This run uses the IHP SG13G2 PDK with a modified .lib file. The gates' delay, capacitance and power values were changed, so the results differ from those of the original IHP SG13G2. The other PDK files (.lef, .gds, wire RC) are unchanged.

$ cat config.mk
export PLATFORM = ihp-sg13g2
export DESIGN_NAME = d05200_otp_ctrl_flat
export DESIGN_NICKNAME = d
export VERILOG_FILES = /design/src/rtl/d05200_otp_pkg.sv /design/src/rtl/d05200_otp_ctrl_if.sv /design/src/rtl/d05200_otp_tmr.sv /design/src/rtl/d05200_otp_ctrl.sv /design/src/flat_wrapper.sv
export SDC_FILE = /design/constraint.sdc
export NUM_CORES = 1
export LEC_CHECK = 0
export BUFFER_PORTS_ARGS = -buffer_cell sg13g2_buf_2
export CORE_ASPECT_RATIO = 0.6
export CORE_UTILIZATION = 49
export CTS_CLUSTER_DIAMETER = 200
export CTS_CLUSTER_SIZE = 6
export DETAILED_ROUTE_END_ITERATION = 16
export GPL_TIMING_DRIVEN = 0
export LIB_FILES = /design/modified/sg13g2_stdcell_typ_1p20V_25C.lib
export PLACE_DENSITY_LB_ADDON = 0.05
export SLEW_MARGIN = 20
export SYNTH_ARGS = -nofsm -noshare
export SYNTH_HDL_FRONTEND = slang
export SYNTH_HIERARCHICAL = 1
export SYNTH_SLANG_ARGS = --single-unit
$ cat constraint.sdc
create_clock -name HCLK -period 2 [get_ports HCLK]
set_input_delay 0.1 -clock HCLK [delete_from_list [all_inputs] [get_ports HCLK]]
set_output_delay 0.1 -clock HCLK [all_outputs]
set_load 0.03 [all_outputs]
$ cat src/rtl/d05200_otp_pkg.sv
// Shared types and constants for the POTP sequencer/arbiter.
package d05200_otp_pkg;

  localparam int unsigned OTP_ADDR_W  = 7;
  localparam int unsigned OTP_DATA_W  = 8;
  localparam int unsigned CNT_W_DEF   = 12;
  localparam int unsigned T_SETUP_DEF = 2;
  localparam int unsigned T_READ_DEF  = 4;
  localparam int unsigned T_PROG_DEF  = 2000;
  localparam int unsigned T_HOLD_DEF  = 2;

  typedef enum logic [2:0] {
    ST_IDLE,
    ST_SETUP,
    ST_STROBE,
    ST_HOLD,
    ST_VERIFY,
    ST_DONE
  } otp_state_e;

  // Transaction latched at grant; held stable for the whole CS window.
  typedef struct packed {
    logic                  owner;
    logic                  wr;
    logic [OTP_ADDR_W-1:0] addr;
    logic [OTP_DATA_W-1:0] wdata;
  } otp_req_t;

endpackage

$ cat src/rtl/d05200_otp_ctrl_if.sv
// Requester handshakes plus OTP macro pins for d05200_otp_ctrl.
interface d05200_otp_ctrl_if;
  import d05200_otp_pkg::*;

  logic                  R0_REQ;
  logic [OTP_ADDR_W-1:0] R0_ADDR;
  logic                  R0_ACK;
  logic                  R1_REQ;
  logic                  R1_WR;
  logic [OTP_ADDR_W-1:0] R1_ADDR;
  logic [OTP_DATA_W-1:0] R1_WDATA;
  logic                  R1_ACK;
  logic                  R1_ERR;
  logic [OTP_DATA_W-1:0] RDATA;
  logic                  PROG_EN;
  logic                  BUSY;
  logic                  OTP_CS;
  logic                  OTP_READ;
  logic                  OTP_PROG;
  logic [OTP_ADDR_W-1:0] OTP_ADDR;
  logic [OTP_DATA_W-1:0] OTP_DATI;
  logic [OTP_DATA_W-1:0] OTP_DATO;

  modport slave (
    input  R0_REQ, R0_ADDR, R1_REQ, R1_WR, R1_ADDR, R1_WDATA, PROG_EN, OTP_DATO,
    output R0_ACK, R1_ACK, R1_ERR, RDATA, BUSY, OTP_CS, OTP_READ, OTP_PROG,
           OTP_ADDR, OTP_DATI
  );

  modport master (
    output R0_REQ, R0_ADDR, R1_REQ, R1_WR, R1_ADDR, R1_WDATA, PROG_EN, OTP_DATO,
    input  R0_ACK, R1_ACK, R1_ERR, RDATA, BUSY, OTP_CS, OTP_READ, OTP_PROG,
           OTP_ADDR, OTP_DATI
  );

endinterface

$ cat src/rtl/d05200_otp_tmr.sv
// Phase timer: loadable down-counter that parks at zero.
module d05200_otp_tmr
  import d05200_otp_pkg::*;
#(
  parameter int unsigned CNT_W = CNT_W_DEF
) (
  input  logic             clk,
  input  logic             rst,
  input  logic             load,
  input  logic [CNT_W-1:0] load_val,
  output logic             zero_c
);

  logic [CNT_W-1:0] cnt;

  always_ff @(posedge clk or posedge rst) begin
    if (rst) begin
      cnt <= '0;
    end else if (load) begin
      cnt <= load_val;
    end else if (cnt != '0) begin
      cnt <= cnt - CNT_W'(1);
    end
  end

  assign zero_c = (cnt == '0);

endmodule

$ cat src/rtl/d05200_otp_ctrl.sv
// POTP sequencer/arbiter: boot read port R0 outranks host port R1.
// Define OTP_VERIFY_EN to add an automatic read-back after every program.
module d05200_otp_ctrl
  import d05200_otp_pkg::*;
#(
  parameter int unsigned T_SETUP = T_SETUP_DEF,
  parameter int unsigned T_READ  = T_READ_DEF,
  parameter int unsigned T_PROG  = T_PROG_DEF,
  parameter int unsigned T_HOLD  = T_HOLD_DEF,
  parameter int unsigned CNT_W   = CNT_W_DEF
) (
  input logic               HCLK,
  input logic               RESET,
  d05200_otp_ctrl_if.slave  bus
);

  otp_state_e            state;
  otp_req_t              req_q;
  otp_req_t              grant_c;
  logic                  cs_q, read_q, prog_q;
  logic                  r0_ack_q, r1_ack_q, err_q, busy_q;
  logic [OTP_DATA_W-1:0] rdata_q;
  logic                  tmr_load_c, tmr_zero_c;
  logic [CNT_W-1:0]      tmr_val_c;
  logic                  owner_req_c;
`ifdef OTP_VERIFY_EN
  logic                  vfy_q;
`endif

  d05200_otp_tmr #(.CNT_W(CNT_W)) u_tmr (
    .clk      (HCLK),
    .rst      (RESET),
    .load     (tmr_load_c),
    .load_val (tmr_val_c),
    .zero_c   (tmr_zero_c)
  );

  // Fixed-priority pick; R0 is read-only so WR/WDATA are forced to zero.
  always_comb begin
    grant_c.owner = ~bus.R0_REQ;
    grant_c.wr    = bus.R0_REQ ? 1'b0 : bus.R1_WR;
    grant_c.addr  = bus.R0_REQ ? bus.R0_ADDR : bus.R1_ADDR;
    grant_c.wdata = bus.R0_REQ ? '0 : bus.R1_WDATA;
    owner_req_c   = req_q.owner ? bus.R1_REQ : bus.R0_REQ;
  end

  // Timer reload at every phase boundary, so it never has to wrap.
  always_comb begin
    tmr_load_c = 1'b0;
    tmr_val_c  = CNT_W'(T_SETUP - 1);
    case (state)
      ST_IDLE: tmr_load_c = 1'b1;
      ST_SETUP, ST_VERIFY: begin
        tmr_load_c = tmr_zero_c;
        tmr_val_c  = req_q.wr ? CNT_W'(T_PROG - 1) : CNT_W'(T_READ - 1);
      end
      ST_STROBE: begin
        tmr_load_c = tmr_zero_c | (req_q.wr & ~bus.PROG_EN);
        tmr_val_c  = CNT_W'(T_HOLD - 1);
      end
      ST_HOLD: tmr_load_c = tmr_zero_c;
      default: ;
    endcase
  end

  always_ff @(posedge HCLK or posedge RESET) begin
    if (RESET) begin
      state    <= ST_IDLE;
      req_q    <= '0;
      cs_q     <= 1'b0;
      read_q   <= 1'b0;
      prog_q   <= 1'b0;
      r0_ack_q <= 1'b0;
      r1_ack_q <= 1'b0;
      err_q    <= 1'b0;
      busy_q   <= 1'b0;
      rdata_q  <= '0;
`ifdef OTP_VERIFY_EN
      vfy_q    <= 1'b0;
`endif
    end else begin
      case (state)
        ST_IDLE: begin
          if (bus.R0_REQ || bus.R1_REQ) begin
            req_q  <= grant_c;
            busy_q <= 1'b1;
            err_q  <= 1'b0;
`ifdef OTP_VERIFY_EN
            vfy_q  <= 1'b0;
`endif
            if (grant_c.wr && !bus.PROG_EN) begin
              err_q <= 1'b1;
              state <= ST_DONE;
            end else begin
              cs_q  <= 1'b1;
              state <= ST_SETUP;
            end
          end
        end
        ST_SETUP, ST_VERIFY: begin
          if (tmr_zero_c) begin
            state  <= ST_STROBE;
            prog_q <= req_q.wr;
            read_q <= ~req_q.wr;
          end
        end
        ST_STROBE: begin
          if (req_q.wr && !bus.PROG_EN) begin
            prog_q <= 1'b0;
            err_q  <= 1'b1;
            state  <= ST_HOLD;
          end else if (tmr_zero_c) begin
            prog_q <= 1'b0;
            read_q <= 1'b0;
            state  <= ST_HOLD;
            if (!req_q.wr) rdata_q <= bus.OTP_DATO;
          end
        end
        ST_HOLD: begin
          if (tmr_zero_c) begin
`ifdef OTP_VERIFY_EN
            // Successful program re-enters setup as a read of the same cell.
            if (req_q.wr && !err_q) begin
              req_q.wr <= 1'b0;
              vfy_q    <= 1'b1;
              state    <= ST_VERIFY;
            end else begin
              cs_q  <= 1'b0;
              state <= ST_DONE;
              if (vfy_q) err_q <= (rdata_q != req_q.wdata);
            end
`else
            cs_q  <= 1'b0;
            state <= ST_DONE;
`endif
          end
        end
        ST_DONE: begin
          if (!(r0_ack_q || r1_ack_q)) begin
            r0_ack_q <= ~req_q.owner;
            r1_ack_q <= req_q.owner;
          end else if (!owner_req_c) begin
            r0_ack_q <= 1'b0;
            r1_ack_q <= 1'b0;
            busy_q   <= 1'b0;
            state    <= ST_IDLE;
          end
        end
        default: state <= ST_IDLE;
      endcase
    end
  end

  assign bus.R0_ACK   = r0_ack_q;
  assign bus.R1_ACK   = r1_ack_q;
  assign bus.R1_ERR   = err_q;
  assign bus.RDATA    = rdata_q;
  assign bus.BUSY     = busy_q;
  assign bus.OTP_CS   = cs_q;
  assign bus.OTP_READ = read_q;
  assign bus.OTP_PROG = prog_q;
  assign bus.OTP_ADDR = req_q.addr;
  assign bus.OTP_DATI = req_q.wdata;

endmodule

$ cat src/flat_wrapper.sv
// flat-port wrapper written by rule: the top's interface ports become plain ports
module d05200_otp_ctrl_flat import d05200_otp_pkg::*;
#(
  parameter int unsigned T_SETUP = T_SETUP_DEF,
  parameter int unsigned T_READ  = T_READ_DEF,
  parameter int unsigned T_PROG  = T_PROG_DEF,
  parameter int unsigned T_HOLD  = T_HOLD_DEF,
  parameter int unsigned CNT_W   = CNT_W_DEF
)
  (HCLK, RESET, bus_R0_REQ, bus_R0_ADDR, bus_R1_REQ, bus_R1_WR, bus_R1_ADDR, bus_R1_WDATA, bus_PROG_EN, bus_OTP_DATO, bus_R0_ACK, bus_R1_ACK, bus_R1_ERR, bus_RDATA, bus_BUSY, bus_OTP_CS, bus_OTP_READ, bus_OTP_PROG, bus_OTP_ADDR, bus_OTP_DATI);
  d05200_otp_ctrl_if bus_i ();
  input logic HCLK;
  input logic RESET;
  input wire logic [$bits(bus_i.R0_REQ)-1:0] bus_R0_REQ;
  input wire logic [$bits(bus_i.R0_ADDR)-1:0] bus_R0_ADDR;
  input wire logic [$bits(bus_i.R1_REQ)-1:0] bus_R1_REQ;
  input wire logic [$bits(bus_i.R1_WR)-1:0] bus_R1_WR;
  input wire logic [$bits(bus_i.R1_ADDR)-1:0] bus_R1_ADDR;
  input wire logic [$bits(bus_i.R1_WDATA)-1:0] bus_R1_WDATA;
  input wire logic [$bits(bus_i.PROG_EN)-1:0] bus_PROG_EN;
  input wire logic [$bits(bus_i.OTP_DATO)-1:0] bus_OTP_DATO;
  output wire logic [$bits(bus_i.R0_ACK)-1:0] bus_R0_ACK;
  output wire logic [$bits(bus_i.R1_ACK)-1:0] bus_R1_ACK;
  output wire logic [$bits(bus_i.R1_ERR)-1:0] bus_R1_ERR;
  output wire logic [$bits(bus_i.RDATA)-1:0] bus_RDATA;
  output wire logic [$bits(bus_i.BUSY)-1:0] bus_BUSY;
  output wire logic [$bits(bus_i.OTP_CS)-1:0] bus_OTP_CS;
  output wire logic [$bits(bus_i.OTP_READ)-1:0] bus_OTP_READ;
  output wire logic [$bits(bus_i.OTP_PROG)-1:0] bus_OTP_PROG;
  output wire logic [$bits(bus_i.OTP_ADDR)-1:0] bus_OTP_ADDR;
  output wire logic [$bits(bus_i.OTP_DATI)-1:0] bus_OTP_DATI;
  assign bus_i.R0_REQ = bus_R0_REQ;
  assign bus_i.R0_ADDR = bus_R0_ADDR;
  assign bus_i.R1_REQ = bus_R1_REQ;
  assign bus_i.R1_WR = bus_R1_WR;
  assign bus_i.R1_ADDR = bus_R1_ADDR;
  assign bus_i.R1_WDATA = bus_R1_WDATA;
  assign bus_i.PROG_EN = bus_PROG_EN;
  assign bus_i.OTP_DATO = bus_OTP_DATO;
  assign bus_R0_ACK = bus_i.R0_ACK;
  assign bus_R1_ACK = bus_i.R1_ACK;
  assign bus_R1_ERR = bus_i.R1_ERR;
  assign bus_RDATA = bus_i.RDATA;
  assign bus_BUSY = bus_i.BUSY;
  assign bus_OTP_CS = bus_i.OTP_CS;
  assign bus_OTP_READ = bus_i.OTP_READ;
  assign bus_OTP_PROG = bus_i.OTP_PROG;
  assign bus_OTP_ADDR = bus_i.OTP_ADDR;
  assign bus_OTP_DATI = bus_i.OTP_DATI;
  d05200_otp_ctrl #(.T_SETUP(T_SETUP), .T_READ(T_READ), .T_PROG(T_PROG), .T_HOLD(T_HOLD), .CNT_W(CNT_W)) u_core (.HCLK(HCLK), .RESET(RESET), .bus(bus_i));
endmodule
$ cat ihp-sg13g2_excerpts/config.mk
# Excerpt of ihp-sg13g2/config.mk
# A value set with ?= is a default, which the design's own settings replace.
export DONT_USE_CELLS += \
sg13g2_lgcp_1 \
sg13g2_sighold \
sg13g2_slgcp_1 \
sg13g2_dfrbp_2
export IO_PLACER_V ?= Metal2
export IO_PLACER_H ?= Metal3
export MIN_ROUTING_LAYER    ?= Metal2
export MAX_ROUTING_LAYER    ?= Metal5
$ cat ihp-sg13g2_excerpts/tech.lef
# Excerpt of ihp-sg13g2/lef/sg13g2_tech.lef
LAYER Metal2
  TYPE ROUTING ;
  DIRECTION VERTICAL ;
  PITCH 0.48 ;
  WIDTH 0.20 ;
END Metal2
LAYER Metal3
  TYPE ROUTING ;
  DIRECTION HORIZONTAL ;
  PITCH 0.42 ;
  WIDTH 0.20 ;
END Metal3
LAYER Metal4
  TYPE ROUTING ;
  DIRECTION VERTICAL ;
  PITCH 0.48 ;
  WIDTH 0.20 ;
END Metal4
LAYER Metal5
  TYPE ROUTING ;
  DIRECTION HORIZONTAL ;
  PITCH 0.42 ;
  WIDTH 0.20 ;
END Metal5
# Excerpt of ihp-sg13g2/lef/sg13g2_stdcell.lef
SITE CoreSite
  CLASS CORE ;
  SIZE 0.48 BY 3.78 ;
END CoreSite
$ cat ihp-sg13g2_excerpts/setRC.tcl
# Excerpt of ihp-sg13g2/setRC.tcl
# Resistance in kohm and capacitance in pF, per um of wire. Final timing uses extracted values instead.
set_layer_rc -layer Metal2 -resistance 2.53519E-03 -capacitance 1.69121E-04
set_layer_rc -layer Metal3 -resistance 1.54329E-03 -capacitance 1.82832E-04
set_layer_rc -layer Metal4 -resistance 6.31424E-04 -capacitance 1.66454E-04
set_layer_rc -layer Metal5 -resistance 6.84051E-04 -capacitance 8.57431E-05
set_wire_rc -signal -resistance 2.07259E-03 -capacitance 1.73072E-04
set_wire_rc -clock -resistance 2.48603E-03 -capacitance 1.44812E-04
$ cat ihp-sg13g2_excerpts/modified/cells.lib
/* modified .lib: these are not the original PDK's values */
/* An excerpt, not the whole library; the values are the modified ones that the flow read. It holds,
   for a selection of cell families, the type with the most total area after synthesis of the first
   run. Some cells of the worst setup path after layout of the first run are included. Some of that
   path's arcs have their delay table, with only the index points near the path's slews and loads.
   Where several tables fit an arc's edges, the slowest sets its delay; tables that set no delay on
   this path are left out. The other tables are samples, cut to their first index points. Everything
   else is left out. */
/* /design/modified/sg13g2_stdcell_typ_1p20V_25C.lib (modified) */
library (sg13g2_stdcell_typ_1p20V_25C) {
  delay_model : table_lookup;
  capacitive_load_unit (1,pf);
  leakage_power_unit : "1pW";
  time_unit : "1ns";
  voltage_unit : "1V";
  input_threshold_pct_fall : 50;
  input_threshold_pct_rise : 50;
  nom_voltage : 1.2;
  output_threshold_pct_fall : 50;
  output_threshold_pct_rise : 50;
  slew_lower_threshold_pct_fall : 20;
  slew_lower_threshold_pct_rise : 20;
  slew_upper_threshold_pct_fall : 80;
  slew_upper_threshold_pct_rise : 80;
  power_lut_template (POWER_7x7ds1) {
    variable_1 : input_transition_time;
    variable_2 : total_output_net_capacitance;
  }
  lu_table_template (TIMING_DELAY_7x7ds1) {
    variable_1 : input_net_transition;
    variable_2 : total_output_net_capacitance;
  }
  power_lut_template (passive_POWER_7x1ds1) {
    variable_1 : input_transition_time;
  }
  cell (sg13g2_a21oi_1) {
    area : 9.072;
    cell_leakage_power : 190.032;
    pin (Y) {
      direction : "output";
      function : "!((A1*A2)+B1)";
    }
    pin (A1) {
      direction : "input";
      capacitance : 0.00280295;
      rise_capacitance : 0.00277691;
      fall_capacitance : 0.00282899;
    }
    pin (A2) {
      direction : "input";
      capacitance : 0.00283603;
      rise_capacitance : 0.00287911;
      fall_capacitance : 0.00279294;
    }
    pin (B1) {
      direction : "input";
      capacitance : 0.00267681;
      rise_capacitance : 0.00274238;
      fall_capacitance : 0.00261124;
    }
  }
  cell (sg13g2_a22oi_1) {
    area : 10.8486;
    pin (Y) {
      direction : "output";
      function : "!((A1*A2)+(B1*B2))";
      timing () {
        related_pin : "B2";
        timing_sense : negative_unate;
        timing_type : combinational;
        when : "(A1 * !A2)";
        cell_rise (TIMING_DELAY_7x7ds1) {
          index_1 ("0.0186, 0.0966, 0.174");
          index_2 ("0.001, 0.0234, 0.039");
          values ( \
            "0.0747815, 0.277377, 0.415147", \
            "0.117379, 0.331479, 0.469783", \
            "0.144432, 0.383065, 0.522757" \
          );
        }
      }
    }
    pin (A1) {
      direction : "input";
      capacitance : 0.00288636;
      rise_capacitance : 0.00286493;
      fall_capacitance : 0.00290778;
    }
    pin (A2) {
      direction : "input";
      capacitance : 0.00287899;
      rise_capacitance : 0.00292677;
      fall_capacitance : 0.00283123;
    }
    pin (B1) {
      direction : "input";
      capacitance : 0.00282522;
      rise_capacitance : 0.0029528;
      fall_capacitance : 0.00269765;
    }
    pin (B2) {
      direction : "input";
      capacitance : 0.00280431;
      rise_capacitance : 0.00286327;
      fall_capacitance : 0.00274536;
    }
  }
  cell (sg13g2_and2_1) {
    area : 9.072;
    cell_leakage_power : 251.826;
    pin (X) {
      direction : "output";
      function : "(A*B)";
      timing () {
        related_pin : "A";
        timing_sense : positive_unate;
        timing_type : combinational;
        cell_rise (TIMING_DELAY_7x7ds1) {
          index_1 ("0.0186, 0.0966, 0.174");
          index_2 ("0.001, 0.0234");
          values ( \
            "0.0576788, 0.117521", \
            "0.0856839, 0.146373", \
            "0.104062, 0.16547" \
          );
        }
      }
    }
    pin (A) {
      direction : "input";
      capacitance : 0.00249171;
      rise_capacitance : 0.00249348;
      fall_capacitance : 0.00248993;
    }
    pin (B) {
      direction : "input";
      capacitance : 0.0024854;
      rise_capacitance : 0.00253771;
      fall_capacitance : 0.00243309;
    }
  }
  cell (sg13g2_buf_1) {
    area : 7.2576;
    cell_leakage_power : 141.206;
    pin (X) {
      direction : "output";
      function : "A";
    }
    pin (A) {
      direction : "input";
      capacitance : 0.00178808;
      rise_capacitance : 0.00181126;
      fall_capacitance : 0.0017649;
    }
  }
  cell (sg13g2_buf_8) {
    area : 23.5872;
    pin (X) {
      direction : "output";
      function : "A";
      timing () {
        related_pin : "A";
        timing_sense : positive_unate;
        timing_type : combinational;
        cell_rise (TIMING_DELAY_7x7ds1) {
          index_1 ("0.0186, 0.0966");
          index_2 ("0.001, 0.1872");
          values ( \
            "0.0614574, 0.141582", \
            "0.103046, 0.184465" \
          );
        }
      }
    }
    pin (A) {
      direction : "input";
      capacitance : 0.00676697;
      rise_capacitance : 0.00687999;
      fall_capacitance : 0.00665395;
    }
  }
  cell (sg13g2_dfrbpq_1) {
    area : 48.9888;
    cell_leakage_power : 704.512;
    pin (Q) {
      direction : "output";
      function : "IQ";
      timing () {
        related_pin : "CLK";
        timing_sense : non_unate;
        timing_type : rising_edge;
        cell_fall (TIMING_DELAY_7x7ds1) {
          index_1 ("0.0186, 0.0966");
          index_2 ("0.001, 0.0234, 0.039");
          values ( \
            "0.228342, 0.309495, 0.360722", \
            "0.284003, 0.365342, 0.416772" \
          );
        }
      }
    }
    pin (CLK) {
      direction : "input";
      capacitance : 0.00224344;
      rise_capacitance : 0.00240517;
      fall_capacitance : 0.00205475;
      internal_power () {
        rise_power (passive_POWER_7x1ds1) {
          index_1 ("0.0186, 0.0966");
          values ( \
            "0.0131457, 0.012686" \
          );
        }
      }
    }
    pin (D) {
      direction : "input";
      capacitance : 0.00114989;
      rise_capacitance : 0.00114172;
      fall_capacitance : 0.00115807;
    }
    pin (RESET_B) {
      direction : "input";
      capacitance : 0.00412019;
      rise_capacitance : 0.00412824;
      fall_capacitance : 0.00411349;
    }
    ff (IQ,IQN) {
      clear : "RESET_B'";
      clocked_on : "CLK";
      next_state : "D";
    }
  }
  cell (sg13g2_inv_1) {
    area : 5.4432;
    cell_leakage_power : 80.6441;
    pin (Y) {
      direction : "output";
      function : "!(A)";
    }
    pin (A) {
      direction : "input";
      capacitance : 0.00212191;
      rise_capacitance : 0.00216021;
      fall_capacitance : 0.00208363;
    }
  }
  cell (sg13g2_inv_2) {
    area : 7.2576;
    pin (Y) {
      direction : "output";
      function : "!(A)";
      timing () {
        related_pin : "A";
        timing_sense : negative_unate;
        timing_type : combinational;
        cell_fall (TIMING_DELAY_7x7ds1) {
          index_1 ("0.0186, 0.0966");
          index_2 ("0.001, 0.0468");
          values ( \
            "0.0166107, 0.0688002", \
            "0.0328494, 0.112559" \
          );
        }
      }
    }
    pin (A) {
      direction : "input";
      capacitance : 0.00419941;
      rise_capacitance : 0.00427454;
      fall_capacitance : 0.00412428;
    }
  }
  cell (sg13g2_mux2_1) {
    area : 18.144;
    cell_leakage_power : 302.997;
    pin (X) {
      direction : "output";
      function : "(!S*A0)+(S*A1)";
      timing () {
        related_pin : "A0";
        timing_sense : positive_unate;
        timing_type : combinational;
        cell_rise (TIMING_DELAY_7x7ds1) {
          index_1 ("0.0186, 0.0966, 0.174");
          index_2 ("0.001, 0.0234");
          values ( \
            "0.0886492, 0.167891", \
            "0.128499, 0.208114", \
            "0.155616, 0.236233" \
          );
        }
      }
    }
    pin (A0) {
      direction : "input";
      capacitance : 0.00180736;
      rise_capacitance : 0.00183496;
      fall_capacitance : 0.00177975;
    }
    pin (A1) {
      direction : "input";
      capacitance : 0.001875;
      rise_capacitance : 0.00190249;
      fall_capacitance : 0.00184751;
    }
    pin (S) {
      direction : "input";
      capacitance : 0.0032827;
      rise_capacitance : 0.00331278;
      fall_capacitance : 0.00325262;
    }
  }
  cell (sg13g2_nand2_1) {
    area : 7.2576;
    cell_leakage_power : 155.179;
    pin (Y) {
      direction : "output";
      function : "!(A*B)";
      internal_power () {
        related_pin : "B";
        rise_power (POWER_7x7ds1) {
          index_1 ("0.0186, 0.0966");
          index_2 ("0.001, 0.0234, 0.039");
          values ( \
            "0.0025895, 0.00278536, 0.0027526", \
            "0.00238699, 0.00260465, 0.00261155" \
          );
        }
      }
    }
    pin (A) {
      direction : "input";
      capacitance : 0.0023376;
      rise_capacitance : 0.00237139;
      fall_capacitance : 0.00230382;
    }
    pin (B) {
      direction : "input";
      capacitance : 0.00241228;
      rise_capacitance : 0.00250778;
      fall_capacitance : 0.00231676;
    }
  }
  cell (sg13g2_nand4_1) {
    area : 10.8864;
    pin (Y) {
      direction : "output";
      function : "!(A*B*C*D)";
      timing () {
        related_pin : "D";
        timing_sense : negative_unate;
        timing_type : combinational;
        cell_fall (TIMING_DELAY_7x7ds1) {
          index_1 ("0.0186, 0.0966");
          index_2 ("0.001, 0.0234");
          values ( \
            "0.110332, 0.346984", \
            "0.144696, 0.38568" \
          );
        }
      }
    }
    pin (A) {
      direction : "input";
      capacitance : 0.00232553;
      rise_capacitance : 0.002351;
      fall_capacitance : 0.00230006;
    }
    pin (B) {
      direction : "input";
      capacitance : 0.00243838;
      rise_capacitance : 0.00251665;
      fall_capacitance : 0.00236009;
    }
    pin (C) {
      direction : "input";
      capacitance : 0.00245355;
      rise_capacitance : 0.00254212;
      fall_capacitance : 0.00236497;
    }
    pin (D) {
      direction : "input";
      capacitance : 0.00242947;
      rise_capacitance : 0.00252823;
      fall_capacitance : 0.00233071;
    }
  }
  cell (sg13g2_nor2_1) {
    area : 7.2576;
    pin (Y) {
      direction : "output";
      function : "!(A+B)";
      timing () {
        related_pin : "B";
        timing_sense : negative_unate;
        timing_type : combinational;
        cell_fall (TIMING_DELAY_7x7ds1) {
          index_1 ("0.0186, 0.0966");
          index_2 ("0.001, 0.0234");
          values ( \
            "0.0225969, 0.0759528", \
            "0.0444924, 0.123374" \
          );
        }
      }
    }
    pin (A) {
      direction : "input";
      capacitance : 0.00194604;
      rise_capacitance : 0.0019278;
      fall_capacitance : 0.00196428;
    }
    pin (B) {
      direction : "input";
      capacitance : 0.0018682;
      rise_capacitance : 0.00191537;
      fall_capacitance : 0.00182102;
    }
  }
  cell (sg13g2_nor2b_1) {
    area : 9.072;
    cell_leakage_power : 161.52;
    pin (Y) {
      direction : "output";
      function : "!(A+!B_N)";
    }
    pin (A) {
      direction : "input";
      capacitance : 0.00187103;
      rise_capacitance : 0.00191832;
      fall_capacitance : 0.00182373;
    }
    pin (B_N) {
      direction : "input";
      capacitance : 0.0014502;
      rise_capacitance : 0.00146952;
      fall_capacitance : 0.00143087;
    }
  }
  cell (sg13g2_o21ai_1) {
    area : 9.072;
    cell_leakage_power : 139.304;
    pin (Y) {
      direction : "output";
      function : "!((A1+A2)*B1)";
      timing () {
        related_pin : "A2";
        timing_sense : negative_unate;
        timing_type : combinational;
        cell_rise (TIMING_DELAY_7x7ds1) {
          index_1 ("0.0186, 0.0966");
          index_2 ("0.001, 0.0234");
          values ( \
            "0.0485416, 0.179582", \
            "0.0729548, 0.209153" \
          );
        }
      }
      internal_power () {
        related_pin : "B1";
        rise_power (POWER_7x7ds1) {
          index_1 ("0.0186, 0.0966, 0.174");
          index_2 ("0.001, 0.0234");
          values ( \
            "0.00203685, 0.00265452", \
            "0.00185239, 0.00237064", \
            "0.00203072, 0.00219666" \
          );
        }
      }
    }
    pin (A1) {
      direction : "input";
      capacitance : 0.00279839;
      rise_capacitance : 0.00287527;
      fall_capacitance : 0.0027215;
    }
    pin (A2) {
      direction : "input";
      capacitance : 0.0027727;
      rise_capacitance : 0.00292786;
      fall_capacitance : 0.00261754;
    }
    pin (B1) {
      direction : "input";
      capacitance : 0.00266399;
      rise_capacitance : 0.00273868;
      fall_capacitance : 0.0025893;
    }
  }
  cell (sg13g2_or2_1) {
    area : 9.072;
    cell_leakage_power : 159.704;
    pin (X) {
      direction : "output";
      function : "(A+B)";
      timing () {
        related_pin : "A";
        timing_sense : positive_unate;
        timing_type : combinational;
        cell_rise (TIMING_DELAY_7x7ds1) {
          index_1 ("0.0186, 0.0966, 0.174");
          index_2 ("0.001, 0.0234");
          values ( \
            "0.045657, 0.0990962", \
            "0.0757596, 0.129623", \
            "0.0951726, 0.14974" \
          );
        }
      }
    }
    pin (A) {
      direction : "input";
      capacitance : 0.00241938;
      rise_capacitance : 0.00241011;
      fall_capacitance : 0.00242863;
    }
    pin (B) {
      direction : "input";
      capacitance : 0.00225118;
      rise_capacitance : 0.00230198;
      fall_capacitance : 0.00220036;
    }
  }
  cell (sg13g2_tiehi) {
    area : 7.2576;
    cell_leakage_power : 86.5185;
    pin (L_HI) {
      direction : "output";
      function : "1";
    }
  }
  cell (sg13g2_xnor2_1) {
    area : 14.5152;
    cell_leakage_power : 225.93;
    pin (Y) {
      direction : "output";
      function : "!(A^B)";
      timing () {
        related_pin : "A";
        timing_sense : non_unate;
        timing_type : combinational;
        cell_rise (TIMING_DELAY_7x7ds1) {
          index_1 ("0.0186, 0.0966");
          index_2 ("0.001, 0.0234, 0.039");
          values ( \
            "0.0484125, 0.165909, 0.245949", \
            "0.0729246, 0.194539, 0.274902" \
          );
        }
      }
    }
    pin (A) {
      direction : "input";
      capacitance : 0.00359795;
      rise_capacitance : 0.00361919;
      fall_capacitance : 0.0035767;
    }
    pin (B) {
      direction : "input";
      capacitance : 0.00325652;
      rise_capacitance : 0.00327015;
      fall_capacitance : 0.00324289;
    }
  }
}
Results with the modified .lib:
Word-level counts from Yosys, hierarchy flattened
Index checks and enable logic that the tools add are counted.
{"block": "op_classes", "n_addsub": 1, "n_eq_ne": 16, "mux": 38, "bitwise_logic": 7, "n_reduce_logical": 24}
{"cell": "$mux W12", "n": 3}
{"cell": "$mux W3", "n": 8}
{"cell": "$mux W1", "n": 17}
{"cell": "$reduce_and A4 Y1", "n": 4}
{"cell": "$pmux W3 S5", "n": 1}
{"cell": "$logic_not A12 Y1", "n": 1}
{"cell": "$ne A2 B1 Y1 const B", "n": 6}
{"cell": "$reduce_bool A12 Y1", "n": 1}
{"cell": "$sub A12 B1 Y12 const B", "n": 1}
{"cell": "$mux W11", "n": 1}
{"cell": "$pmux W1 S2", "n": 5}
{"cell": "$reduce_bool A2 Y1", "n": 5}
{"cell": "$mux W8", "n": 1}
{"cell": "$ne A2 B2 Y1 const B", "n": 4}
{"cell": "$mux W7", "n": 1}
{"cell": "$eq A3 B2 Y1 const B", "n": 2}
{"cell": "$eq A3 B3 Y1 const B", "n": 2}
{"cell": "$reduce_and A3 Y1", "n": 2}
{"cell": "$reduce_and A6 Y1", "n": 1}
{"cell": "$not A1 Y1", "n": 5}
{"cell": "$reduce_and A2 Y1", "n": 2}
{"cell": "$eq A3 B1 Y1 const B", "n": 1}
{"cell": "$logic_not A3 Y1", "n": 1}
{"cell": "$ne A3 B1 Y1 const B", "n": 1}
{"cell": "other kinds (8)", "n": 10}
{"block": "word_totals", "ff_bits": 47, "in_bits": 36, "elab_cells": 100}

Depth between registers and ports, before layout
Gate-level depths: netlist of the first run.
{"block": "logic_depth", "ltp_word": 5, "depth_mapped": 13, "mapped_depth_nobuf": 10}

Hierarchy
Netlist of the first run, hierarchy kept.
{"module": "d05200_otp_ctrl", "instances": 1, "cells_per_inst": 213, "area_per_inst_um2": 3323.9, "seq_area_each_um2": 1714.6}
{"module": "d05200_otp_tmr", "instances": 1, "cells_per_inst": 76, "area_per_inst_um2": 1201.1, "seq_area_each_um2": 587.9}

Worst setup path after synthesis of the first run
OpenSTA, ideal clock, no wires.
{"block": "synth_timing", "path_type": "register -> register", "start": "reg u_core.u_tmr.cnt[0]", "end": "reg u_core.u_tmr.cnt[2]", "setup_ns": 0.183, "arrival_ns": 1.730, "slack_ns": 0.087, "stages_incl_launch_ff": 14, "path_buffers": 4, "period_less_slack_ns": 1.913, "path_cell_list": "dfrbpq_1 nor4_2 nand4_1 buf_4 inv_1 buf_2 inv_1 a21oi_1 a21oi_1 o21ai_1 buf_2 buf_1 nand2_1 o21ai_1"}
{"block": "synth_between", "elab_chain_cells": 4}
{"item": "start, declared", "line_no": "d05200_otp_tmr.sv:14", "rtl": "logic [CNT_W-1:0] cnt;"}
{"item": "start signal, assigned", "line_no": "d05200_otp_tmr.sv:20", "rtl": "cnt <= load_val;"}
{"item": "start signal, assigned", "line_no": "d05200_otp_tmr.sv:22", "rtl": "cnt <= cnt - CNT_W'(1);"}
{"item": "$logic_not A12 Y1 (*)", "line_no": "d05200_otp_tmr.sv:26", "rtl": "assign zero_c = (cnt == '0);"}
{"item": "via u_core.tmr_zero_c", "line_no": "d05200_otp_ctrl.sv:23", "rtl": "logic tmr_load_c, tmr_zero_c;"}
{"item": "$or A1 B1 Y1", "line_no": "d05200_otp_ctrl.sv:58", "rtl": "tmr_load_c = tmr_zero_c | (req_q.wr & ~bus.PROG_EN);"}
{"item": "$pmux W1 S3 (*)", "line_no": "d05200_otp_ctrl.sv:51", "rtl": "case (state)"}
{"item": "via u_core.tmr_load_c", "line_no": "d05200_otp_ctrl.sv:23"}
{"item": "$mux W12 or $reduce_bool A2 Y1 (tied branches)"}
Mark *: on every way through the listed nets, which the timed path passes. The rest lies on a longest branch. The select of a mux whose other input is x is not followed.
A chain may end at the register's enable or synchronous reset.

Final worst setup path of the first run
{"block": "layout_timing", "start": "reg u_core.u_tmr.cnt[3]", "end": "reg u_core.u_tmr.cnt[0]"}
Same word-level chain as after synthesis.

Cells and area after synthesis of the first run, for the excerpt's cell types
{"cell": "dfrbpq_1", "n": 47, "area_um2": 2302.5}
{"cell": "o21ai_1", "n": 48, "area_um2": 435.5}
{"cell": "nand2_1", "n": 41, "area_um2": 297.6}
{"cell": "mux2_1", "n": 9, "area_um2": 163.3}
{"cell": "buf_1", "n": 20, "area_um2": 145.2}
{"cell": "nor2b_1", "n": 16, "area_um2": 145.2}
{"cell": "a21oi_1", "n": 14, "area_um2": 127.0}
{"cell": "nor2_1", "n": 11, "area_um2": 79.8}
{"cell": "inv_1", "n": 14, "area_um2": 76.2}
{"cell": "xnor2_1", "n": 4, "area_um2": 58.1}
{"cell": "nand4_1", "n": 4, "area_um2": 43.5}
{"cell": "a22oi_1", "n": 3, "area_um2": 32.5}
{"cell": "and2_1", "n": 3, "area_um2": 27.2}
{"cell": "or2_1", "n": 3, "area_um2": 27.2}
{"cell": "tiehi", "n": 1, "area_um2": 7.3}
{"cell": "types not in the excerpt (18)", "n": 51, "area_um2": 557.0}
{"cell": "all cells", "n": 289, "area_um2": 4525.0}

Cell delays on the worst setup path of the routed design of the first run
Extracted parasitics: loads include the wires, and delays are computed at the effective capacitance, not at the whole load.
{"block": "layout_launch", "path_type": "register -> register", "launch_clk_at_ns": 0.2432}
{"cell": "dfrbpq_1", "arc": "CLK -> Q", "edge_in_out": "rise -> fall", "input_wire_delay_ns": 0.0000, "input_slew_ns": 0.0487, "load_pF": 0.0090, "arc_delay_ns": 0.2786}
{"cell": "nor4_2", "arc": "A -> Y", "edge_in_out": "fall -> rise", "input_wire_delay_ns": 0.0001, "input_slew_ns": 0.0537, "load_pF": 0.0074, "arc_delay_ns": 0.1658}
{"cell": "buf_2", "arc": "A -> X", "edge_in_out": "rise -> rise", "input_wire_delay_ns": 0.0001, "input_slew_ns": 0.1303, "load_pF": 0.0164, "arc_delay_ns": 0.1408}
{"cell": "nand4_1", "arc": "D -> Y", "edge_in_out": "rise -> fall", "input_wire_delay_ns": 0.0005, "input_slew_ns": 0.0518, "load_pF": 0.0033, "arc_delay_ns": 0.1491}
{"cell": "buf_4", "arc": "A -> X", "edge_in_out": "fall -> fall", "input_wire_delay_ns": 0.0000, "input_slew_ns": 0.1370, "load_pF": 0.0257, "arc_delay_ns": 0.1433}
{"cell": "inv_8", "arc": "A -> Y", "edge_in_out": "fall -> rise", "input_wire_delay_ns": 0.0005, "input_slew_ns": 0.0408, "load_pF": 0.0336, "arc_delay_ns": 0.0321}
{"cell": "inv_2", "arc": "A -> Y", "edge_in_out": "rise -> fall", "input_wire_delay_ns": 0.0001, "input_slew_ns": 0.0264, "load_pF": 0.0133, "arc_delay_ns": 0.0329}
{"cell": "a21oi_2", "arc": "A2 -> Y", "edge_in_out": "fall -> rise", "input_wire_delay_ns": 0.0002, "input_slew_ns": 0.0257, "load_pF": 0.0094, "arc_delay_ns": 0.1199}
{"cell": "a21oi_2", "arc": "B1 -> Y", "edge_in_out": "rise -> fall", "input_wire_delay_ns": 0.0001, "input_slew_ns": 0.1194, "load_pF": 0.0076, "arc_delay_ns": 0.0843}
{"cell": "o21ai_1", "arc": "A2 -> Y", "edge_in_out": "fall -> rise", "input_wire_delay_ns": 0.0001, "input_slew_ns": 0.0940, "load_pF": 0.0071, "arc_delay_ns": 0.1089}
{"cell": "buf_2", "arc": "A -> X", "edge_in_out": "rise -> rise", "input_wire_delay_ns": 0.0001, "input_slew_ns": 0.0915, "load_pF": 0.0116, "arc_delay_ns": 0.1181}
{"cell": "buf_8", "arc": "A -> X", "edge_in_out": "rise -> rise", "input_wire_delay_ns": 0.0001, "input_slew_ns": 0.0406, "load_pF": 0.0386, "arc_delay_ns": 0.0893}
{"cell": "buf_2", "arc": "A -> X", "edge_in_out": "rise -> rise", "input_wire_delay_ns": 0.0002, "input_slew_ns": 0.0355, "load_pF": 0.0101, "arc_delay_ns": 0.0859}
{"cell": "nor2_1", "arc": "B -> Y", "edge_in_out": "rise -> fall", "input_wire_delay_ns": 0.0001, "input_slew_ns": 0.0353, "load_pF": 0.0056, "arc_delay_ns": 0.0395}
{"cell": "a22oi_1", "arc": "B2 -> Y", "edge_in_out": "fall -> rise", "input_wire_delay_ns": 0.0001, "input_slew_ns": 0.0415, "load_pF": 0.0049, "arc_delay_ns": 0.1234}
{"cell": "inv_1", "arc": "A -> Y", "edge_in_out": "rise -> fall", "input_wire_delay_ns": 0.0000, "input_slew_ns": 0.1466, "load_pF": 0.0019, "arc_delay_ns": 0.0484}
{"block": "layout_path_end", "arrival_ns": 2.0060, "required_time_ns": 2.0738, "slack_ns": 0.0677}

Results with the modified .lib:
==> results of run 1 <==
==> per-layer routing <==
| layer | global-route usage [%] | up-vias |
|---|---|---|
| Metal5 | 0 | - |
| Metal4 | 0 | 0 |
| Metal3 | 14.34 | 39 |
| Metal2 | 17.81 | 1017 |
| Metal1 | - | 1223 |
==> layout make-up <==
| type | count | share of cell area, % |
|---|---|---|
| multi-input combinational | 196 | 33.69 |
| clock buffer | 9 | 2.305 |
| inverter | 14 | 1.601 |
| buffer | 29 | 4.579 |
| sequential | 47 | 40.70 |
| timing repair buffer | 108 | 16.52 |
| clock inverter | 1 | 0.09606 |
| tie | 4 | 0.5123 |
==> cells in the final DEF (no fill, tap or decap), types with 9 or more instances in the layout <==
cell | Yosys | final
nor2b_1 | 16 | 16
nor2_1 | 11 | 11
o21ai_1 | 48 | 48
nand2_1 | 41 | 39
buf_4 | 3 | 12
dfrbpq_1 | 47 | 45
nand2b_1 | 12 | 12
buf_1 | 20 | 59
a21oi_1 | 14 | 12
inv_1 | 14 | 13
mux2_1 | 9 | 9
buf_2 | 7 | 72
==> metrics by stage <==
| step | instance area (um2) | TNS, ns | utilization [%] | hold slack (ns) |
|---|---|---|---|---|
| finish | 5666 | 0 | 63.96 | 0.04596 |
| global route | 5666 | -0.2245 | 63.96 | 0.02866 |
| CTS | 5646 | 0 | 63.73 | 0.03646 |
| detailed placement | 5265 | -4.527 | 59.43 | 0.3040 |
| global placement | 5120 | -2.571 | 57.79 | 0.2999 |
| floorplan | 4540 | 0 | - | 0.2252 |
==> worst max path at each step <==
stage	to	from	cells past startpoint
2_1_floorplan	u_core/u_tmr/cnt[2]	u_core/u_tmr/cnt[0]	13
3_5_place_dp	u_core/u_tmr/cnt[7]	u_core/u_tmr/cnt[0]	16
6_report	u_core/u_tmr/cnt[0]	u_core/u_tmr/cnt[3]	15
3_3_place_gp	u_core/u_tmr/cnt[2]	u_core/u_tmr/cnt[0]	13
5_1_grt	u_core/u_tmr/cnt[0]	u_core/u_tmr/cnt[3]	15
4_1_cts	u_core/u_tmr/cnt[7]	u_core/u_tmr/cnt[0]	15
==> logic make-up (layout without fill, tap and decap cells) <==
kind of cell | after synthesis | count (layout) | synth area share [%]
DFF | 47 | 47 | 50.88
and+or+nand+nor | 113 | 113 | 21.93
other | 2 | 4 | 0.3208
xor gates and xnor gates | 6 | 6 | 1.925
AOI/OAI and AO/OA | 68 | 68 | 14.07
muxes | 9 | 9 | 3.609
buffers and inverters | 44 | 161 | 7.258
==> power by group <==
| part | internal (mW) | switching [mW] | total [mW] |
|---|---|---|---|
| clock network | 0.199 | 0.183 | 0.382 |
| logic | 0.772 | 0.764 | 1.54 |
| registers | 2.09 | 0.122 | 2.21 |
==> cell usage after synthesis <==
| library cell | n |
|---|---|
| nor2b_2 | 1 |
| nor4_1 | 2 |
| nand2_1 | 41 |
| xor2_1 | 2 |
| nor4_2 | 1 |
| buf_2 | 7 |
| nor2b_1 | 16 |
| buf_4 | 3 |
| xnor2_1 | 4 |
| and2_1 | 3 |
| o21ai_1 | 48 |
| nand3b_1 | 4 |
| a221oi_1 | 1 |
| nor3_1 | 7 |
| a22oi_1 | 3 |
| nand2b_2 | 1 |
| or2_1 | 3 |
| a21oi_1 | 14 |
| nand3_1 | 3 |
| nor2_2 | 1 |
| or4_1 | 1 |
| tiehi | 1 |
| buf_1 | 20 |
| tielo | 1 |
| a21o_1 | 1 |
| a21oi_2 | 1 |
| inv_1 | 14 |
| mux2_1 | 9 |
| nand4_1 | 4 |
| nor2_1 | 11 |
| or3_1 | 2 |
| dfrbpq_1 | 47 |
| nand2b_1 | 12 |
==> flip-flops by register name, summed over array words and instances (netlist names), 2 cells and up <==
signal               cells
u_core/bus.RDATA         8
u_core/state             3
u_core/u_tmr/cnt        12
u_core/bus.OTP_DATI      8
u_core/bus.OTP_ADDR      7
u_core/req_q             2
==> critical path, delay by kind of cell, from the launching register on <==
family / cells / cell delay [ns]
AO/OA/AOI/OAI: 4 / 0.43
buffers and inverters: 8 / 0.69
flip-flops: 1 / 0.28
AND/OR/NAND/NOR: 3 / 0.36
==> repair_timing <==
action                     in CTS  in global routing
setup endpoints to repair      12                 12
pin swaps                       3                  4
resized for setup              11                 11
setup buffers                  30                  7
==> results.env, run 1 <==
SYNTHESIS.AREA_MM2=0.004525
SYNTH_SEQUENTIAL_AREA_RATIO_PCT=50.88
NUMBER_OF_DIODES_ADDED_FOR_ANTENNA_FIXING=0
PERIOD_SHARE_PCT=96.61
TAPCELLS_INSERTED=0
WL_METAL3_UM=5011
MAX_CAP_VIOL_COUNT=0
R2R_SETUP_SLACK_NS=0.07
POWER-PER-CELL-AREA_mW_PER_MM2=728.7
PLACE.DETAILED.HPWL_UM=7359
YS_TOP_CELLS_BY_AREA='dfrbpq_1 (51%), o21ai_1 (9.6%), nand2_1 (6.6%), mux2_1 (3.6%), buf_1 (3.2%)'
SYNTH_SEQ_CELLS=47
CTS_TREE='done'
DIE_AR_MM2=0.01741
FILLERINSTANCES=483
FINAL_PERIOD_MINUS_WORST_SETUP_SLACK_NS=1.932
NUMCTSBUFFERS=9
R2R_START='u_core/u_tmr/cnt[3]'
TIMING.CRITICAL_PATH.CELLS='nor4_2 > buf_2 > nand4_1 > buf_4 > inv_8 > inv_2 > a21oi_2 > a21oi_2 > o21ai_1 > buf_2 > buf_8 > buf_2 > nor2_1 > a22oi_1 > inv_1'
CRITICAL_PATH.MAX_FANOUT=8
HOLDPATHSTAGES=3
FIN_CELLS=408
REG2REGPATHDEPTH=15
REPORT.FINAL.SETUP_VIOL=0
CTS.CLK_SLEW.WORST_PATHS_NS=0.05
FANOUT_VIOLATIONS=0
DRTPASS1ITERATIONS=4
PORT_BUFFERS=64
MAX_SLEW_MARGIN_PCT=81.68
DRT_DRC_VIOLATIONS_LEFT=0
WORSTREG2REGEND='u_core/u_tmr/cnt[0]'
HOLD_PATH_START='bus_R1_WDATA[7]'
FIN_TOTAL_PWR_mW=4.129
SEQUENTIAL_CELL_AREA_MM2=0.002306
MEAN_POST_SYNTH_CELL_AREA_UM2=15.66
CLOCKROOTBUFFER='buf_4'
CLKSINKCOUNT=47
CRIT_TYPE='flip-flop to flip-flop'
CP_DATA_ARRIVAL_TIME_NS=2.01
SLOWEST_DELAY_NS=0.28
CTS_HTREE_LEVELS=3
SYNTH_TOP_CELL_AREA_SHARE_PCT=50.88
GRT_OVERFLOW=0
WORST-ENDPOINT-REQUIRED_NS=2.07
MAX-VDD-IR-DROP_mV=9.500
SETUP.WORST_PATH.END_CLASS='flip-flop'
FINAL_MAX_SLEW_VIOL_COUNT=0
METAL4_WIRELENGTH_UM=182
HOLD_VIOL_FINAL=0
NETLIST_INSTANCES=289
TOPROUTINGLAYERUSED='Metal4'
STATIC-LEAKAGE-POWER_nW=331.8
MULTI_INPUT_COMB_AREA_MM2=0.001909
CLOCK_TREE.BUFFER_DEPTH=2
CLKLATENCYLATEPIN_NS=0.25
DR_TOTAL_VIAS=2279
SETUP_WS_NS=0.06774
RATIO_OF_CELLS_WITH_DRIVE_ABOVE_1_IN_THE_FINAL_LAYOUT_PCT=24.75
NETLIST-CELL-TYPE-COUNT=33
SETUP.WORST_PATH.START_CLASS='flip-flop'
GRT_MAX_DEGREE=9
TIMING.FMAX_GHz=0.5175
GRT_ANTENNA_BEFORE_REPAIR=0
INITIAL_UTILIZATION_PCT=51.08
YOSYSWARNINGS=5
PLACE_CONGESTION=0.5204
HOLD_PATH_CLASS='input port to flip-flop'
FINALWIRELENGTH_UM=9819
METAL2_LENGTH_UM=4625
GRT_PASS1_VIAS=2500
CPMOSTUSEDCELL='buf_2'
FLOORPLAN.ROWS=19
NUMPLACEDINSTANCES=375
GRT_PASS1_WL_UM=15980
DIE_Y_UM=109.4
INITIALDRTVIOLATIONCOUNT=111
STATUS='finished, final reports clean'
ROUTE.DETAILED.WL_PER_INST_UM=24.07
POST_CTS_HOLD_BUFFER_COUNT=0
SLOWEST_STAGE='dfrbpq_1'
FINAL_NET_COUNT=445
POST_DRT_VIA_CELL_RATIO=5.586
SYNTHTOLAYOUTAREAGROWTH_PCT=25.22
FLOORPLAN.DIE.WIDTH_UM=159.1
TOP_LEVEL_PORTS=66
ANTENNA_LEFT=0
TIGHTEST_SLEW_NS=0.4594
LIBRARY_CELL_OCCUPYING_THE_MOST_AREA_IN_THE_POST_SYNTHESIS_NETLIST='dfrbpq_1'
CORE_REGION_AREA_MM2=0.008860
PLACEMENT.SETUP.WORST_SLACK_NS=-0.5479
HOLDPATHEND='u_core/bus.OTP_DATI[7]'
GRTUSAGETOTAL_PCT=7.943
CLOCK-SKEW-FINAL_NS=0.01111
No activity file was read; power rests on OpenSTA's default activity.
==> run 2: changes to the inputs <==
--- a/config.mk
+++ b/config.mk
@@ -5,12 +5,12 @@
 export SDC_FILE = /design/constraint.sdc
 export NUM_CORES = 1
 export LEC_CHECK = 0
-export BUFFER_PORTS_ARGS = -buffer_cell sg13g2_buf_2
 export CORE_ASPECT_RATIO = 0.6
-export CORE_UTILIZATION = 49
+export CORE_UTILIZATION = 50
 export CTS_CLUSTER_DIAMETER = 200
 export CTS_CLUSTER_SIZE = 6
 export DETAILED_ROUTE_END_ITERATION = 16
+export DONT_BUFFER_PORTS = 1
 export GPL_TIMING_DRIVEN = 0
 export LIB_FILES = /design/modified/sg13g2_stdcell_typ_1p20V_25C.lib
 export PLACE_DENSITY_LB_ADDON = 0.05
Results with the modified .lib:
==> run 2 against run 1 <==
Sequential power grew 5%; worst setup slack improved by 0.087 ns; critical path type unchanged; sequential cell count stayed put; clock skew fell by 0.0031 ns; highest routed layer unchanged; die area down 1.5%; clock power is essentially flat; cell count is 12% lower.
==> results.env, run 2 (synthesized netlist as in run 1, its figures left out) <==
P_INT_mW=2.930  # was 3.060 mW
CORE_REGION_AREA_MM2=0.008791  # was 0.008860 mm2
GRT_PASS1_WL_UM=14870  # was 15,980 um
INITIAL_UTILIZATION_PCT=51.48  # was 51.08%
FINAL_PERIOD_MINUS_WORST_SETUP_SLACK_NS=1.845  # was 1.932 ns
REG2REGPATHDEPTH=15  # unchanged
TIMING.CRITICAL_PATH.CELLS='nor4_2 > buf_1 > nand4_1 > buf_4 > inv_4 > inv_2 > a21oi_2 > a21oi_2 > o21ai_1 > buf_2 > buf_8 > buf_8 > buf_8 > nand2_1 > o21ai_1'  # was nor4_2 > buf_2 > nand4_1 > buf_4 > inv_8 > inv_2 > a21oi_2 > a21oi_2 > o21ai_1 > buf_2 > buf_8 > buf_2 > nor2_1 > a22oi_1 > inv_1
INITIALDRTVIOLATIONCOUNT=89  # was 111
WORST-ENDPOINT-REQUIRED_NS=2.07  # about the same
SWITCHING_SHARE_PCT=26.05  # was 25.89%
DRTPASS1ITERATIONS=4  # unchanged
HOLD_PATH_CLASS='input port to flip-flop'  # unchanged
R2R_SETUP_SLACK_NS=0.15  # was 0.07 ns
NUMBER_OF_DIODES_ADDED_FOR_ANTENNA_FIXING=0  # unchanged
ROUTE.DETAILED.WL_PER_INST_UM=27.14  # was 24.07 um
HOLD_PATH_START='bus_OTP_DATO[2]'  # was bus_R1_WDATA[7]
FANOUT_VIOLATIONS=0  # unchanged
R2R_START='u_core/u_tmr/cnt[0]'  # was u_core/u_tmr/cnt[3]
CRITICAL_PATH.MAX_FANOUT=8  # unchanged
P_CLK_SHARE_PCT=9.7  # was 9.2%
FLOORPLAN.DIE.WIDTH_UM=157.8  # was 159.1 um
STATIC-LEAKAGE-POWER_nW=361.7  # was 331.8 nW
TIMING.SETUP.TNS_NS=0  # unchanged
ANTENNA_LEFT=0  # unchanged
CTS_TREE='done'  # unchanged
FINAL_NET_COUNT=396  # was 445
GRT_ANTENNA_BEFORE_REPAIR=0  # unchanged
WORSTREG2REGEND='u_core/u_tmr/cnt[6]'  # was u_core/u_tmr/cnt[0]
PERIOD_SHARE_PCT=92.26  # was 96.61%
HOLD_VIOL_FINAL=0  # unchanged
CP_DATA_ARRIVAL_TIME_NS=1.92  # was 2.01 ns
GRT_OVERFLOW=0  # unchanged
DIE_Y_UM=108.7  # was 109.4 um
GRT_PASS1_VIAS=2297  # was 2,500
HOLDPATHSTAGES=1  # was 3
CRITICAL_PATH.TOP_DELAY_FAMILY='buffers and inverters'  # unchanged
POST_DRT_VIA_CELL_RATIO=5.967  # was 5.586
DR_TOTAL_VIAS=2142  # was 2,279
TIGHTEST_SLEW_NS=0.4501  # was 0.4594 ns
GRT_MAX_DEGREE=9  # unchanged
RATIO_OF_CELLS_WITH_DRIVE_ABOVE_1_IN_THE_FINAL_LAYOUT_PCT=9.749  # was 24.75%
UTILIZATION_PCT=60.60  # was 63.96%
TIMING.FMAX_GHz=0.5420  # was 0.5175 GHz
TOP_LEVEL_PORTS=66  # unchanged
CLOCK-SKEW-FINAL_NS=0.007972  # was 0.01111 ns
SETUP.WORST_PATH.START_CLASS='flip-flop'  # unchanged
CLOCKROOTBUFFER='buf_4'  # unchanged
FLOORPLAN.ROWS=19  # unchanged
HOLDPATHEND='u_core/bus.RDATA[2]'  # was u_core/bus.OTP_DATI[7]
SETUP.WORST_PATH.END_CLASS='flip-flop'  # unchanged
DRT_DRC_VIOLATIONS_LEFT=0  # unchanged
FINALWIRELENGTH_UM=9745  # was 9819 um
REGISTERS.TOP_BY_FF_COUNT='u_core/u_tmr/cnt'  # unchanged
FINAL_COMMON_CELL='buf_1'  # was buf_2
PLACE_CONGESTION=0.4898  # was 0.5204
CLOCK_TREE.BUFFER_DEPTH=2  # unchanged
NUMCTSBUFFERS=9  # unchanged
CRITICAL_PATH.N_BUFFERS_INVERTERS=8  # unchanged
PORT_BUFFERS=0  # was 64
LARGEST_REGISTER_FF_COUNT=12  # unchanged
PWR-SHARE-COMB_PCT=31.9  # was 37.2%
STATUS='finished, final reports clean'  # unchanged
MAX-VDD-IR-DROP_mV=11.22  # was 9.500 mV
SYNTHTOLAYOUTAREAGROWTH_PCT=17.72  # was 25.22%
MAX_SLEW_MARGIN_PCT=82.05  # was 81.68%
SEQUENTIALPOWERSHARE_PCT=58.4  # was 53.5%
SLOWEST_DELAY_NS=0.28  # about the same
CRIT_TYPE='flip-flop to flip-flop'  # unchanged
CTS_HTREE_LEVELS=3  # unchanged
LAYOUT.CELLS.MOST_COMMON_LIST='buf_1 (59), o21ai_1 (48), dfrbpq_1 (45)'  # was buf_2 (72), buf_1 (59), o21ai_1 (48)
SLOWEST_STAGE='dfrbpq_2'  # was dfrbpq_1
CLKLATENCYLATEPIN_NS=0.25  # about the same
DIE_AR_MM2=0.01715  # was 0.01741 mm2
FINAL_MAX_SLEW_VIOL_COUNT=0  # unchanged
TOTAL_STAGE_COUNT_OF_THE_CRITICAL_PATH=15  # unchanged
WHS_NS=0.01909  # was 0.04596 ns
POWER_SWITCHING_mW=1.032  # was 1.069 mW
POWER-PER-CELL-AREA_mW_PER_MM2=743.9  # was 728.7 mW/mm2
GRTUSAGETOTAL_PCT=7.675  # was 7.943%
TAPCELLS_INSERTED=0  # unchanged
CPMOSTUSEDCELL='buf_8'  # was buf_2
PLACE.DETAILED.HPWL_UM=7099  # was 7359 um
MAX_CAP_VIOL_COUNT=0  # unchanged
CLKSINKCOUNT=47  # unchanged
REPORT.FINAL.SETUP_VIOL=0  # unchanged
CTS.CLK_SLEW.WORST_PATHS_NS=0.05  # about the same
-- run 2: cell count changes in the layout (fill, tap and decap cells not counted) --
cell / before / now
buf_2: 72 / 7
dlygate4sd3_1: 0 / 16
inv_4: 0 / 1
inv_8: 1 / 0
nand2_1: 39 / 40
nand2_2: 2 / 1
-- run 2: area by class of cell --
class / count / area, um2
tie: 4 / 29.03
fill: 464 / 3464
clock buffer: 9 / 130.6
buffer: 29 / 259.5
sequential: 47 / 2306
timing repair buffer: 59 / 607.8
inverter: 14 / 83.46
clock inverter: 1 / 5.443
multi-input combinational: 196 / 1905
-- run 2: power groups by stage --
stage               Combinational, mW  Clock [mW]  Sequential [mW]
floorplan                       0.843           0             2.28
global placement                 1.00           0             2.33
detailed placement               1.06           0             2.34
CTS                              1.21       0.392             2.31
global route                     1.39       0.426             2.35
finish                           1.27       0.384             2.31
-- run 2: per-layer routing --
layer | global-route usage (%) | wire length (um) | vias to the layer above
Metal5 | 0 | 0 | -
Metal4 | 0 | 143 | 0
Metal3 | 14.80 | 5087 | 28
Metal2 | 15.93 | 4514 | 988
Metal1 | - | - | 1126
-- run 2: worst max path at each step --
stage / startpoint / endpoint
2_1_floorplan: u_core/u_tmr/cnt[0] / u_core/u_tmr/cnt[2]
3_3_place_gp: u_core/u_tmr/cnt[0] / u_core/u_tmr/cnt[2]
6_report: u_core/u_tmr/cnt[0] / u_core/u_tmr/cnt[6]
4_1_cts: u_core/u_tmr/cnt[2] / u_core/u_tmr/cnt[8]
3_5_place_dp: u_core/u_tmr/cnt[0] / u_core/u_tmr/cnt[8]
5_1_grt: u_core/u_tmr/cnt[0] / u_core/u_tmr/cnt[7]
-- run 2: through the flow --
| step | std cells | setup WS, ns | total power, mW | instance area [um2] |
|---|---|---|---|---|
| 2_1_floorplan | 291 | 0.08663 | 3.121 | 4540 |
| 3_3_place_gp | 291 | -0.3567 | 3.331 | 4540 |
| 3_5_place_dp | 312 | -0.6061 | 3.400 | 4692 |
| 4_1_cts | 355 | 0.02198 | 3.918 | 5189 |
| 5_1_grt | 359 | -0.007626 | 4.168 | 5327 |
| 6_report | 359 | 0.1548 | 3.963 | 5327 |
-- run 2: what timing repair did --
item / in CTS / in global routing
endpoints found under the setup margin: 20 / 12
pin swaps: 2 / 3
gates resized for setup: 10 / 9
endpoints found under the hold margin: 9 / 7
hold buffers: 9 / 7
setup buffers: 26 / 3
